[src/rtl/memory_inhibit_sequencer.sv]
// Core-memory write/restore sequencer: runs one destructive-read then restore/write cycle on the
// selected memory module (a-d). It drives the read, sense-strobe, write and inhibit lines, and it
// captures and parity-checks the sensed word.
module memory_inhibit_sequencer #(
   parameter int unsigned WIDTH        = 13,
   parameter int unsigned READ_CYCLES  = 3,
   parameter int unsigned WRITE_CYCLES = 3
) (
   input  logic                     clk,
   input  logic                     reset,
   input  logic                     MSTART,
   input  logic [1:0]               MSEL,
   input  logic                     WRMODE,
   input  logic [WIDTH-1:0]         WDATA,
   input  logic [WIDTH-1:0]         SADATA,
   input  logic                     SAPAR,
   output logic                     BUSY,
   output logic [3:0]               RDRV,
   output logic [3:0]               SASTB,
   output logic [3:0]               WDRV,
   output logic [4*(WIDTH+1)-1:0]   INH,
   output logic [WIDTH-1:0]         RDATA,
   output logic                     PERR,
   output logic                     DONE
);

   localparam int unsigned SliceW = WIDTH + 1;
   localparam int unsigned MaxCyc = (READ_CYCLES > WRITE_CYCLES) ? READ_CYCLES : WRITE_CYCLES;
   // The counter only ever holds values 0 .. MaxCyc-1.
   localparam int unsigned CntW   = (MaxCyc > 1) ? $clog2(MaxCyc) : 1;
   localparam logic [CntW-1:0] ReadLoad  = CntW'(READ_CYCLES - 1);
   localparam logic [CntW-1:0] WriteLoad = CntW'(WRITE_CYCLES - 1);

   typedef enum logic [2:0] {
      StIdle,
      StRead,
      StStrobe,
      StSetup,
      StWrite,
      StRecover
   } stateT;

   stateT               stateQ, stateD;
   logic [CntW-1:0]     cntQ, cntD;
   logic [1:0]          selQ, selD;
   logic                modeQ, modeD;
   logic [WIDTH-1:0]    wdataQ, wdataD;
   logic [SliceW-1:0]   storeQ, storeD;
   logic [WIDTH-1:0]    rdataQ, rdataD;
   logic                perrQ, perrD;

   logic                busyQ, busyD;
   logic [3:0]          rdrvQ, rdrvD;
   logic [3:0]          sastbQ, sastbD;
   logic [3:0]          wdrvQ, wdrvD;
   logic [4*SliceW-1:0] inhQ, inhD;
   logic                doneQ, doneD;

   logic [3:0]          selHot;
   logic                inhPhase;

   // Next-state sequencing, request latching and sense-word capture.
   always_comb begin
      stateD = stateQ;
      cntD   = cntQ;
      selD   = selQ;
      modeD  = modeQ;
      wdataD = wdataQ;
      storeD = storeQ;
      rdataD = rdataQ;
      perrD  = perrQ;

      case (stateQ)
         StIdle: begin
            if (MSTART) begin
               stateD = StRead;
               cntD   = ReadLoad;
               selD   = MSEL;
               modeD  = WRMODE;
               wdataD = WDATA;
            end
         end
         StRead: begin
            if (cntQ == '0) begin
               stateD = StStrobe;
            end else begin
               cntD = cntQ - CntW'(1);
            end
         end
         StStrobe: begin
            stateD = StSetup;
            rdataD = SADATA;
            // Odd parity over {parity, data} is correct.
            perrD  = ~(^{SAPAR, SADATA});
            // A generated parity bit makes the written word odd parity.
            storeD = modeQ ? {~^wdataQ, wdataQ} : {SAPAR, SADATA};
         end
         StSetup: begin
            stateD = StWrite;
            cntD   = WriteLoad;
         end
         StWrite: begin
            if (cntQ == '0) begin
               stateD = StRecover;
            end else begin
               cntD = cntQ - CntW'(1);
            end
         end
         StRecover: begin
            stateD = StIdle;
         end
         default: begin
            stateD = StIdle;
         end
      endcase
   end

   // Next values of the registered drive, inhibit and status outputs.
   always_comb begin
      busyD    = (stateD != StIdle);
      selHot   = 4'b0001 << selD;
      rdrvD    = (stateD == StRead)   ? selHot : 4'b0000;
      sastbD   = (stateD == StStrobe) ? selHot : 4'b0000;
      wdrvD    = (stateD == StWrite)  ? selHot : 4'b0000;
      doneD    = (stateQ == StRecover);
      inhPhase = (stateD == StSetup) || (stateD == StWrite) || (stateD == StRecover);
      inhD     = '0;
      // A 0 bit is stored by inhibiting it, so the selected slice carries ~store.
      if (inhPhase) begin
         for (int m = 0; m < 4; m++) begin
            if (selQ == 2'(m)) begin
               inhD[m*SliceW +: SliceW] = ~storeD;
            end
         end
      end
   end

   // State and output registers; reset abandons any cycle in progress.
   always_ff @(posedge clk) begin
      if (reset) begin
         stateQ <= StIdle;
         cntQ   <= '0;
         selQ   <= '0;
         modeQ  <= 1'b0;
         wdataQ <= '0;
         storeQ <= '0;
         rdataQ <= '0;
         perrQ  <= 1'b0;
         busyQ  <= 1'b0;
         rdrvQ  <= '0;
         sastbQ <= '0;
         wdrvQ  <= '0;
         inhQ   <= '0;
         doneQ  <= 1'b0;
      end else begin
         stateQ <= stateD;
         cntQ   <= cntD;
         selQ   <= selD;
         modeQ  <= modeD;
         wdataQ <= wdataD;
         storeQ <= storeD;
         rdataQ <= rdataD;
         perrQ  <= perrD;
         busyQ  <= busyD;
         rdrvQ  <= rdrvD;
         sastbQ <= sastbD;
         wdrvQ  <= wdrvD;
         inhQ   <= inhD;
         doneQ  <= doneD;
      end
   end

   assign BUSY  = busyQ;
   assign RDRV  = rdrvQ;
   assign SASTB = sastbQ;
   assign WDRV  = wdrvQ;
   assign INH   = inhQ;
   assign RDATA = rdataQ;
   assign PERR  = perrQ;
   assign DONE  = doneQ;

endmodule

[config.mk]
export PLATFORM = ihp-sg13g2
export DESIGN_NAME = memory_inhibit_sequencer
export DESIGN_NICKNAME = d
export VERILOG_FILES = /design/src/rtl/memory_inhibit_sequencer.sv
export SDC_FILE = /design/constraint.sdc
export NUM_CORES = 1
export LEC_CHECK = 0
export ABC_CLOCK_PERIOD_IN_PS = 3000
export BUFFER_PORTS_ARGS = -buffer_cell sg13g2_buf_1
export CAP_MARGIN = 10
export CORE_ASPECT_RATIO = 1.2
export CORE_MARGIN = 20
export CORE_UTILIZATION = 50
export DETAILED_ROUTE_END_ITERATION = 10
export GPL_ROUTABILITY_DRIVEN = 0
export PLACE_DENSITY = 0.84
export SLEW_MARGIN = 10
export SYNTH_ARGS = -nofsm -noshare
export SYNTH_HDL_FRONTEND = slang
export SYNTH_SLANG_ARGS = --single-unit
[constraint.sdc]
create_clock -name clk -period 3 [get_ports clk]
set_input_delay 0.15 -clock clk [delete_from_list [all_inputs] [get_ports clk]]
set_output_delay 0.15 -clock clk [all_outputs]
set_load 0.05 [all_outputs]
* Word level (Yosys, flattened, before mapping)
Cells that the tools add are included.
** Word-level totals
- Memories :: 0
- Output and inout bits :: 84
- Bits in registers :: 119
- Memory bits (writable) :: 0
- Latch bits :: 0
- Input port bits :: 33
- Memory bits (read-only) :: 0
** Cells by class
- Shift-type cells :: 1
- Equality and inequality tests :: 15
- Multiplexer cells :: 11
- Magnitude comparators :: 0
- Bitwise logic cells :: 10
- Multiply operators :: 0
- Add/sub/neg operators :: 1
- Reduce and logical (&&, ||, !) cells :: 19
- Divide/modulo/power cells :: 0
** Operator list (count)
- 14-bit two-way mux :: 2
- 3-bit case mux with 5 select lines :: 1
- 14-bit inverter :: 1
- 14-bit parity :: 1
- 13-bit XNOR reduction :: 1
- 3-bit by 2-bit == test with 1-bit output, second input constant :: 4
- 3-bit == test, second input constant :: 4
- 3-bit OR reduction :: 4
- 3-bit two-way mux :: 3
- 1-bit inverter :: 9
- 2-bit two-way mux :: 4
- 2-bit OR reduction :: 4
- 3-bit by 1-bit == test with 1-bit output, second input constant :: 2
- 2-bit case mux with 3 select lines :: 1
- 3-bit nonzero test :: 2
- 2-bit == test, second input constant :: 2
- 2-bit zero test :: 2
- 2-bit inequality test, second input constant :: 2
- 1-bit by 2-bit << shifter with 4-bit output, first input constant :: 1
- 3-bit zero test :: 1
- 3-bit AND reduction :: 1
- 2-bit by 1-bit == test with 1-bit output, second input constant :: 1
- 1-bit logical OR :: 2
- 2-bit AND reduction :: 1
- 2-bit by 1-bit subtractor with 2-bit output, second input constant :: 1

* Logic depth before layout (Yosys ltp)
Gate-level depths: netlist of run 1.
- Word-level depth :: 8
- Mapped depth :: 7
- Mapped depth without buffers :: 5

* Worst setup path before layout of run 1
Ideal clock, no wire load.
- Kind :: register to register
- Start point :: register stateQ[0]
- End point :: register sastbQ[0], in the netlist SASTB[0]
- Arrival :: 0.897 ns
- Clock period less this slack :: 1.022 ns
- Setup time :: 0.125 ns
- Stages on the path, launching flop included :: 7
- Path slack :: 1.978 ns
- Cells stage by stage :: dfrbpq_1 nor2_2 and3_1 buf_2 mux2_1 or2_1 nor2_1
** On the way
- Longest elaborated chain between the ends :: 5
- Elaborated cells between the ends (all ways) :: 14
- Those cells by class :: 5 x eq/ne; 1 x shift; 5 x mux; 1 x bitwise; 2 x reduce/logical
** Ends and longest elaborated chain
- start: declaration :: line 43 : stateT stateQ, stateD;
- start signal: assignment :: line 141 : stateQ <= StIdle;
- start signal: assignment :: line 156 : stateQ <= stateD;
- 3-bit == test (tied with other cells) :: line 73 : case (stateQ)
- 3-bit case mux with 5 select lines :: line 73
- 3-bit by 2-bit == test with 1-bit output :: line 123 : sastbD = (stateD == StStrobe) ? selHot : 4'b0000;
- 1-bit inverter (no line)
- 2-bit OR reduction (no line)
- end signal: assignment :: line 166 : sastbQ <= sastbD;
- end: declaration :: line 54 : logic [3:0] sastbQ, sastbD;
Parallel ways exist; a longest one is shown, timed or not.
A chain may end at the register's enable or synchronous reset.

* Final worst setup path of run 1
- Start point :: register stateQ[0]
- End point :: register storeQ[10]
** On the way
- Longest elaborated chain between the ends :: 2
** Ends and longest elaborated chain
- 3-bit by 2-bit == test with 1-bit output :: line 73
- 14-bit two-way mux :: line 73
- end signal: assignment :: line 161 : storeQ <= storeD;
- end: declaration :: line 48 : logic [SliceW-1:0] storeQ, storeD;
No other way between the ends.

==> impl_metrics.csv, run 1 <==
group,metric,value,unit
run_status,status,"finished, violations left",
run_status,violations,"max-fanout violations",
worst_setup_path,crit_arrival,1.82,ns
power_and_ir_drop,p_leak,0.385,uW
cells_and_area,fin_cells,780,
logic_synthesis,synth.area.top_cells,"dfrbpq_1 (65%), nand2_1 (6.1%), nor2_1 (5.7%), a21oi_1 (5.1%), xnor2_1 (3.6%)",
floorplan,dieArea,0.0302,sq mm
timing,fmax,0.634,GHz
global_routing,antenna_found_initial,0,
global_routing,grt_usage,8.67,%
clock_tree,cts_tree,"done",
placed_design,hpwl,13.5,mm
drt,route.vias.total,4062,
worst_setup_path,regToRegSetupSlack,1.42,ns
logic_synthesis,yosysSeqAreaShare,65.4,%
drt,drtIter0Drc,214,
timing,period_needed,1.58,ns
logic_synthesis,yosys_register_bits,119,
worst_setup_path,reg2reg_to,"storeQ[10]",
logic_synthesis,synth_area,0.00892,sq mm
power_and_ir_drop,p_clk_share,45.3,%
timing,drv_fanout,1,
logic_synthesis,synth_comb_area_leader,"simple AND/OR/NAND/NOR gates",
floorplan,core-area,0.0170,sq mm
worst_setup_path,required,3.24,ns
clock_tree,clkTransAtPathRegs,0.02,ns
power_and_ir_drop,p_sw_share,18.9,%
floorplan,num_rows,37,
worst_setup_path,cp-endpoint,"storeQ[10]",
drt,wl,18.9,mm
power_and_ir_drop,seq_power_share,46.7,%
placed_design,placed_cells,701,
logic_synthesis,synth_area_per_cell,19.1,sq um
floorplan,io_pins,117,
timing,setup_viol_count_final,0,
logic_synthesis,synth_cell_types,29,
worst_setup_path,reg2reg_from,"stateQ[0]",
logic_synthesis,synth-simple-area-share,18.4,%
power_and_ir_drop,p_per_area,392,mW/mm^2
run,cap_violations,0,
timing,period_share,52.6,%
worst_setup_path,cp_max_fo,8,
power_and_ir_drop,p_int,3960,uW
timing,worstMarginPinSlew,0.428,ns
logic_synthesis,syn_inst,466,
cells_and_area,antenna_cells,0,
worst_setup_path,startpoint,"stateQ[0]",
drt,routed_via_density,5.21,
worst_setup_path,cp-end-kind,"register",
cells_and_area,synthToLayoutAreaGrowth,39.7,%
clock_tree,numCtsBuffers,49,
clock_tree,cts-root-buf,"buf_8",
floorplan,die_h,186,um
placed_design,port-buffer-count,116,
floorplan,start_util,52.5,%
timing,skew,0.0101,ns
logic_synthesis,synthXorXnorAreaFrac,4.39,%
drt,dr.pass1.iters,4,
worst_setup_path,critPathLaunchType,"register",
worst_setup_path,crit_type,"reg -> reg",
drt,remaining_drc_errors,0,
clock_tree,ctsHtreeMaxLevel,5,
cells_and_area,drive_gt1_share,6.92,%
logic_synthesis,ys_warn_count,1,
logic_synthesis,synth_top_area_cell,"dfrbpq_1",
clock_tree,clkLatencyLatePin,0.37,ns
logic_synthesis,synth.area.mux_share,0.407,%
global_routing,grt_max_degree,17,
timing,hold_violations,0,
floorplan,die_w,162,um
timing,finalMaxSlewViolations,0,
timing,relSlewSlack,82.9,%
clock_tree,post_cts_resized,0,
min_path,worstHoldPathType,"in -> reg",
worst_setup_path,r2r_cells,8,
logic_synthesis,synth_compound_gate_area_share,8.08,%
global_routing,grt_pass1_vias,4190,
clock_tree,clk_path_buf_depth,3,
drt,drtAntennaViolNets,0,
clock_tree,cts_sinks,119,
cells_and_area,fillers,673,
cells_and_area,nets,806,
drt,drt-wirelength-per-cell,24.3,um
global_routing,gr-total-overflow,0,
global_routing,grt_first_pass_wirelength,29.1,mm
timing,fin_tns_setup,0,ns
floorplan,taps,0,
logic_synthesis,netlist.area_leader.share,65.4,%
timing,rsz0062_at_grt,"false",
power_and_ir_drop,combPwrFrac,8.0,%
power_and_ir_drop,p_sw,923,uW
power_and_ir_drop,ir_drop,11.1,mV
metrics by stage:
| stage | util (%) | worst slack [ns] | total power [uW] | area [sq um] | hold slack, ns |
|---|---|---|---|---|---|
| floorplan | - | 1.98 | 2570 | 9780 | 0.256 |
| global placement | 62.2 | 1.55 | 2650 | 10600 | 0.286 |
| detailed placement | 62.2 | 1.48 | 2660 | 10600 | 0.294 |
| CTS | 73.4 | 1.41 | 4900 | 12500 | 0.00387 |
| global route | 73.4 | 1.29 | 5030 | 12500 | 0.0163 |
| finish | 73.4 | 1.42 | 4890 | 12500 | 0.0173 |
routing by layer:
| layer | global-route usage, % | part of all wire (%) | vias up | wire length [um] |
|---|---|---|---|---|
| Metal1 | - | - | 2111 | - |
| Metal2 | 24.3 | 57 | 1822 | 10800 |
| Metal3 | 11.9 | 39 | 129 | 7410 |
| Metal4 | 0.0613 | 3.6 | 0 | 676 |
| Metal5 | 0 | 0 | - | 0 |
cells in the final DEF (no fill, tap or decap), drive strengths merged:
cell type and count:
a21oi 50, nand3 6, nor2b 1, mux2 2, a22oi 1, dfrbpq 119
and2 29, nor3 1, dlygate4sd3 21, xor2 5, xnor2 22, and3 1
o21ai 24, tiehi 119, or2 3, a21o 3, or4 2, nand4 3
nand2 76, buf 193, nor2 72, nor4 4, nand2b 8, inv 15
cells in the mapped netlist, drive strengths merged:
library cell,n
dfrbpq,119
nand2,76
nor2,72
a21oi,50
and2,29
buf,27
o21ai,24
xnor2,22
nand2b,8
inv,6
nand3,6
xor2,5
nor4,4
a21o,3
nand4,3
or2,3
mux2,2
or4,2
a22oi,1
and3,1
nor2b,1
nor3,1
tiehi,1
power groups by stage:
stage / logic, uW / registers [uW] / clock network [uW]
floorplan: 214 / 2350 / 0
global placement: 352 / 2290 / 0
CTS: 387 / 2280 / 2230
detailed placement: 364 / 2300 / 0
global route: 427 / 2290 / 2310
finish: 392 / 2280 / 2210
worst max-delay path: stages (launching register included):
cell,delay (ns)
dfrbpq_1,0.20
buf_1,0.17
nor2_2,0.16
nand2_2,0.11
buf_1,0.14
buf_1,0.14
buf_1,0.16
o21ai_1,0.24
and2_1,0.14
cell type report:
| type | count | area, sq um | share of cell area, % |
|---|---|---|---|
| Clock buffer | 49 | 1500 | 12.1 |
| Clock inverter | 9 | 49.0 | 0.393 |
| Inverter | 6 | 34.5 | 0.277 |
| Multi-Input combinational cell | 313 | 2790 | 22.4 |
| Sequential cell | 119 | 5830 | 46.8 |
| Tie cell | 119 | 864 | 6.93 |
| Timing Repair Buffer | 165 | 1390 | 11.1 |
logic make-up after synthesis:
kind of cell,after synthesis
AO/OA/AOI/OAI,78
XOR/XNOR,27
buffers and inverters,33
flip-flops,119
multiplexers,2
other,1
AND/OR/NAND/NOR,206
worst min-delay path by stage:
stage,from,end,slack [ns],depth (start not counted)
after CTS,SADATA[12],RDATA[12],0.004,3
after floorplan,SADATA[0],RDATA[0],0.26,2
after global routing,SADATA[12],RDATA[12],0.02,3
final,SADATA[12],RDATA[12],0.02,3
after detailed placement,RDATA[12],RDATA[12],0.29,2
after global placement,RDATA[2],RDATA[2],0.29,2
registers in the layout, summed over array words and instances (netlist names):
signal / count
PERR: 1
WDRV: 4
RDRV: 4
cntQ: 2
INH: 56
selQ: 2
BUSY: 1
modeQ: 1
stateQ: 3
RDATA: 13
wdataQ: 13
SASTB: 4
storeQ: 14
DONE: 1
what timing repair did:
action,CTS,global route
endpoints found under the hold margin,21,0
setup buffers,0,0
hold buffers,21,0
No activity file was read; power rests on OpenSTA's default activity.
==> run 2, diff against run 1 <==
--- a/config.mk
+++ b/config.mk
@@ -5,15 +5,15 @@
 export SDC_FILE = /design/constraint.sdc
 export NUM_CORES = 1
 export LEC_CHECK = 0
-export ABC_CLOCK_PERIOD_IN_PS = 3000
+export ABC_CLOCK_PERIOD_IN_PS = 1400
 export BUFFER_PORTS_ARGS = -buffer_cell sg13g2_buf_1
 export CAP_MARGIN = 10
 export CORE_ASPECT_RATIO = 1.2
 export CORE_MARGIN = 20
-export CORE_UTILIZATION = 50
+export CORE_UTILIZATION = 49
 export DETAILED_ROUTE_END_ITERATION = 10
 export GPL_ROUTABILITY_DRIVEN = 0
-export PLACE_DENSITY = 0.84
+export PLACE_DENSITY = 0.86
 export SLEW_MARGIN = 10
 export SYNTH_ARGS = -nofsm -noshare
 export SYNTH_HDL_FRONTEND = slang
==> constraint.sdc (replaced) <==
create_clock -name clk -period 1.4 [get_ports clk]
set_input_delay 0.07 -clock clk [delete_from_list [all_inputs] [get_ports clk]]
set_output_delay 0.07 -clock clk [all_outputs]
set_load 0.05 [all_outputs]
==> run 2 against run 1 <==
Compared with the run above: the run still ends with max-fanout violations unresolved; core utilization down 2.0 points; combinational power grew 120%; routed wire length shrank 1.2%; register-to-register slack got worse by 1.3 ns; hold slack improved by 0.0021 ns; cell count rose by 1.3%; setup slack got worse by 1.3 ns; first-iteration DRC count decreased by 19%; clock power rose by 110%; clock skew grew 0.0024 ns; largest cell class unchanged; highest routed layer unchanged.
==> impl_metrics.csv, run 2 (same netlist as run 1, synthesis figures left out) <==
group,metric,value,unit
drt,wl,18.7,mm
clock_tree,cts_setup_buffers,0,
worst_setup_path,crit_type,"reg -> reg",
power_and_ir_drop,p_leak,0.418,uW
drt,route.vias.total,4033,
power_and_ir_drop,ir_drop,10.0,mV
cells_and_area,drive_gt1_share,6.96,%
global_routing,grt_max_degree,17,
timing,fin_ws,0.168,ns
clock_tree,cts-root-buf,"buf_8",
global_routing,grt_first_pass_wirelength,28.9,mm
global_routing,gr-total-overflow,0,
cells_and_area,nets,816,
placed_design,hpwl,13.4,mm
global_routing,grt_pass1_vias,4199,
worst_setup_path,required,1.63,ns
power_and_ir_drop,p_per_area,831,mW/mm^2
floorplan,core-area,0.0177,sq mm
worst_setup_path,cp-end-kind,"register",
timing,finalMaxSlewViolations,0,
run,cap_violations,0,
clock_tree,cts_tree,"done",
floorplan,die_w,163,um
timing,drv_fanout,1,
cells_and_area,multi_input_area,0.00279,sq mm
clock_tree,numCtsBuffers,49,
floorplan,io_pins,117,
clock_tree,cts_sinks,119,
drt,drtIter0Drc,173,
cells_and_area,antenna_cells,0,
drt,drtAntennaViolNets,0,
global_routing,grt_usage,8.42,%
timing,fin_tns_setup,0,ns
placed_design,port-buffer-count,116,
run_status,violations,"max-fanout violations",
worst_setup_path,cp_max_fo,8,
timing,worstMarginPinSlew,0.305,ns
worst_setup_path,crit_arrival,1.46,ns
cells_and_area,fillers,735,
floorplan,taps,0,
worst_setup_path,critPathLaunchType,"register",
clock_tree,clkTransAtPathRegs,0.02,ns
drt,dr.pass1.iters,4,
cells_and_area,synthToLayoutAreaGrowth,41.1,%
cells_and_area,seq_area,0.00583,sq mm
floorplan,num_rows,38,
timing,fmax,0.812,GHz
placed_design,dp_slack,0.178,ns
timing,skew,0.0125,ns
timing,period_share,88.0,%
clock_tree,clkLatencyLatePin,0.37,ns
run_status,status,"finished, violations left",
cells_and_area,final_common_cell,"buf_1",
drt,remaining_drc_errors,0,
timing,hold_violations,0,
drt,drt-wirelength-per-cell,23.7,um
timing,setup_viol_count_final,0,
min_path,worstHoldPathType,"in -> reg",
drt,routed_via_density,5.11,
floorplan,dieArea,0.0306,sq mm
global_routing,antenna_found_initial,0,
timing,relSlewSlack,87.8,%
cells_and_area,layout_common_cells,"buf_1 (147), dfrbpq_1 (119), tiehi (119), nand2_1 (75), nor2_1 (70)",
clock_tree,ctsHtreeMaxLevel,5,
floorplan,start_util,50.5,%
clock_tree,clk_path_buf_depth,3,
cells_and_area,largest_register_ff_count,56,
clock_tree,post_cts_resized,0,
timing,rsz0062_at_grt,"false",
floorplan,die_h,188,um
timing,period_needed,1.23,ns
## run 2: cell count changes in the layout (fill, tap and decap cells not counted)
| cell | previous run | this run |
|---|---|---|
| dlygate4sd3_1 | 21 | 27 |
| buf_1 | 144 | 147 |
| buf_2 | 0 | 1 |
## run 2: layout make-up
| type | count | area share [%] |
|---|---|---|
| Clock inverter | 9 | 0.389 |
| Multi-Input combinational cell | 313 | 22.2 |
| Timing Repair Buffer | 175 | 12.0 |
| Clock buffer | 49 | 11.9 |
| Inverter | 6 | 0.274 |
| Tie cell | 119 | 6.86 |
| Sequential cell | 119 | 46.3 |
## run 2: critical path, cell delays in order (launching register included)
cell and delay [ns]:
dfrbpq_1 0.23, nor2_2 0.15, nand2_2 0.12, buf_1 0.17
buf_1 0.11, nand2_1 0.05, o21ai_1 0.15, nor2_1 0.12
## run 2: repair_timing
item                       CTS  global route
hold endpoints to repair    27             0
hold buffers                27             0
setup endpoints to repair    0             0
## run 2: worst paths after layout
check	depth (start not counted)	start	slack, ns	end
worst max-delay path	7	stateQ[2]	0.17	INH[52]
worst min-delay path	3	reset	0.02	storeQ[13]
worst max register to register	7	stateQ[2]	0.17	INH[52]
worst min register to register	2	RDATA[12]	0.30	RDATA[12]
## run 2: report_power, final
group          internal (uW)  switching, uW
clock network           3400           1330
logic                    277            572
registers               4830           60.6
total                   8500           1960
## run 2: through the flow
step	instances	hold slack, ns	total power (uW)	instance area (sq um)	util [%]
floorplan	584	0.176	5500	9780	-
global placement	705	0.239	5680	10600	60.0
detailed placement	705	0.242	5710	10600	60.0
CTS	790	0.00536	10500	12600	71.3
global route	790	0.0233	10800	12600	71.3
finish	790	0.0194	10500	12600	71.3
## run 2: per-layer routing
| layer | global-route usage [%] | vias up | wire length, um |
|---|---|---|---|
| Metal2 | 23.1 | 1805 | 10700 |
| Metal4 | 0.538 | 0 | 815 |
| Metal5 | 0 | - | 0 |
| Metal1 | - | 2135 | - |
| Metal3 | 11.4 | 93 | 7160 |
==> run 3, diff against run 2 <==
--- a/config.mk
+++ b/config.mk
@@ -13,7 +13,7 @@
 export CORE_UTILIZATION = 49
 export DETAILED_ROUTE_END_ITERATION = 10
 export GPL_ROUTABILITY_DRIVEN = 0
-export PLACE_DENSITY = 0.86
+export PLACE_DENSITY = 0.78
 export SLEW_MARGIN = 10
 export SYNTH_ARGS = -nofsm -noshare
 export SYNTH_HDL_FRONTEND = slang
==> run 3 against run 2 <==
Compared with the run above: the flow still finishes with violations (max-fanout violations); register-to-register slack lost 0.04 ns; routed wire length down 4.6%; cell area about the same; core utilization about the same; combinational power down 0.7%; cell count is the same; sequential power hardly changed; via count is 3.9% lower; sequential share of layout area about the same; fmax decreased by 3.2%; hold slack worse by 0.0014 ns; first-iteration DRC count fell by 29%; critical path type unchanged; critical endpoint is now storeQ[7]; largest cell class unchanged.
==> impl_metrics.csv, run 3 (same netlist as run 1, synthesis figures left out) <==
group,metric,value,unit
global_routing,gr-total-overflow,0,
power_and_ir_drop,p_leak,0.408,uW
power_and_ir_drop,p_sw_share,18.5,%
worst_setup_path,reg2reg_from,"stateQ[2]",
global_routing,grt_first_pass_wirelength,27.7,mm
timing,setup_viol_count_final,0,
cells_and_area,antenna_cells,0,
drt,drtIter0Drc,123,
global_routing,metal2_usage,22.1,%
drt,dr.pass1.iters,4,
timing,rsz0062_at_grt,"false",
floorplan,dieArea,0.0306,sq mm
global_routing,grt_max_degree,17,
timing,drv_fanout,1,
clock_tree,cts_sinks,119,
global_routing,antenna_found_initial,0,
power_and_ir_drop,p_sw,1930,uW
worst_setup_path,cp-endpoint,"storeQ[7]",
global_routing,grt_busiest_layer,"Metal2",
timing,hold_violations,0,
placed_design,dp_slack,0.131,ns
worst_setup_path,critical-path-top-delay-family,"simple AND/OR/NAND/NOR gates",
floorplan,num_rows,38,
timing,fin_tns_setup,0,ns
worst_setup_path,crit_type,"reg -> reg",
cells_and_area,synthToLayoutAreaGrowth,41.2,%
timing,fin_ws,0.127,ns
worst_setup_path,required,1.65,ns
clock_tree,clkTransAtPathRegs,0.02,ns
run_status,violations,"max-fanout violations",
worst_setup_path,r2r_cells,6,
power_and_ir_drop,p_per_area,829,mW/mm^2
floorplan,io_pins,117,
global_routing,grt_util_metal4,0.0581,%
clock_tree,cts-root-buf,"buf_8",
worst_setup_path,regToRegSetupSlack,0.13,ns
power_and_ir_drop,p_int,8510,uW
clock_tree,cts_tree,"done",
timing,worstMarginPinSlew,0.352,ns
drt,wl,17.8,mm
drt,drtAntennaViolNets,0,
drt,wl_metal4,317,um
worst_setup_path,path_cells,"nor2_2, nand2_2, buf_2, buf_1, o21ai_1, and2_1",
run_status,status,"finished, violations left",
cells_and_area,layout_common_cells,"buf_1 (143), dfrbpq_1 (119), tiehi (119), nand2_1 (75), nor2_1 (70)",
cells_and_area,multi_input_area,0.00279,sq mm
timing,period_needed,1.27,ns
worst_setup_path,crit_arrival,1.52,ns
drt,routed_via_density,4.90,
global_routing,grt_usage,8.09,%
power_and_ir_drop,combPwrFrac,8.1,%
cells_and_area,final_common_cell,"buf_1",
worst_setup_path,cp_max_fo,7,
drt,wirelength_metal2,10.3,mm
cells_and_area,fillers,782,
run,cap_violations,0,
timing,period_share,90.9,%
floorplan,core-area,0.0177,sq mm
clock_tree,clkLatencyLatePin,0.37,ns
cells_and_area,largest_register_ff_count,56,
cells_and_area,nets,816,
power_and_ir_drop,seq_power_share,46.8,%
drt,drt-wirelength-per-cell,22.6,um
drt,wl_metal3,7.23,mm
worst_setup_path,startpoint,"stateQ[2]",
clock_tree,numCtsBuffers,49,
cells_and_area,seq_area,0.00583,sq mm
drt,route.vias.total,3874,
worst_setup_path,crit_path_top_delay_cell,"dfrbpq_1",
worst_setup_path,reg2reg_to,"storeQ[7]",
worst_setup_path,critPathLaunchType,"register",
floorplan,die_w,163,um
worst_setup_path,crit_buf_inv,2,
floorplan,taps,0,
global_routing,grt_pass1_vias,4030,
timing,fmax,0.786,GHz
floorplan,start_util,50.5,%
power_and_ir_drop,p_clk_share,45.1,%
cells_and_area,drive_gt1_share,7.47,%
clock_tree,clk_path_buf_depth,3,
placed_design,port-buffer-count,116,
power_and_ir_drop,ir_drop,18.6,mV
global_routing,use_metal3,11.3,%
drt,remaining_drc_errors,0,
timing,relSlewSlack,85.9,%
timing,finalMaxSlewViolations,0,
placed_design,hpwl,13.4,mm
timing,skew,0.0100,ns
worst_setup_path,cp-end-kind,"register",
floorplan,die_h,188,um
min_path,worstHoldPathType,"in -> reg",
clock_tree,ctsHtreeMaxLevel,5,
worst_setup_path,cp_num_cells,6,
worst_setup_path,cp_slowest_stage_delay,0.23,ns
[run 3: tightest hold or removal path, cell delays in order]
cell	delay, ns
buf_1	0.11
o21ai_1	0.11
a21oi_1	0.06
[run 3: area by class of cell]
cell class	instances	share of cell area, %
Sequential cell	119	46.3
Multi-Input combinational cell	313	22.2
Tie cell	119	6.86
Clock inverter	9	0.389
Clock buffer	49	11.9
Timing Repair Buffer	175	12.1
Inverter	6	0.274
[run 3: timing repair]
item	CTS	global route
endpoints found under the setup margin	0	5
resized for setup	0	2
setup buffers	0	1
hold buffers	27	0
hold endpoints to repair	27	0
[run 3: per-layer routing]
metal / vias up / share of wire [%]
Metal5: - / 0
Metal4: 0 / 1.8
Metal3: 60 / 41
Metal2: 1683 / 58
Metal1: 2131 / -
[run 3: how the worst min path moves through the flow]
stage	from	endpoint	slack [ns]	cells past startpoint
6_report	MSTART	stateQ[0]	0.02	3
5_1_grt	MSTART	stateQ[0]	0.03	3
4_1_cts	MSTART	stateQ[0]	0.004	3
3_5_place_dp	WDATA[0]	wdataQ[0]	0.24	3
3_3_place_gp	WDATA[2]	wdataQ[2]	0.24	3
2_1_floorplan	SADATA[0]	RDATA[0]	0.18	2
[run 3: power by group through the flow]
stage / sequential (uW) / combinational, uW / clock, uW
floorplan: 5040 / 459 / 0
global placement: 4920 / 763 / 0
detailed placement: 4920 / 784 / 0
CTS: 4890 / 836 / 4750
global route: 4900 / 929 / 4930
finish: 4890 / 843 / 4710
[run 3: through the flow]
stage / hold WS [ns] / cell area [sq um] / util, % / std cells / power, uW
after floorplan: 0.176 / 9780 / - / 584 / 5500
after global placement: 0.236 / 10600 / 60.0 / 704 / 5680
after detailed placement: 0.241 / 10600 / 60.0 / 704 / 5710
after CTS: 0.00410 / 12600 / 71.3 / 789 / 10500
after global routing: 0.0323 / 12600 / 71.4 / 790 / 10800
final: 0.0180 / 12600 / 71.4 / 790 / 10400
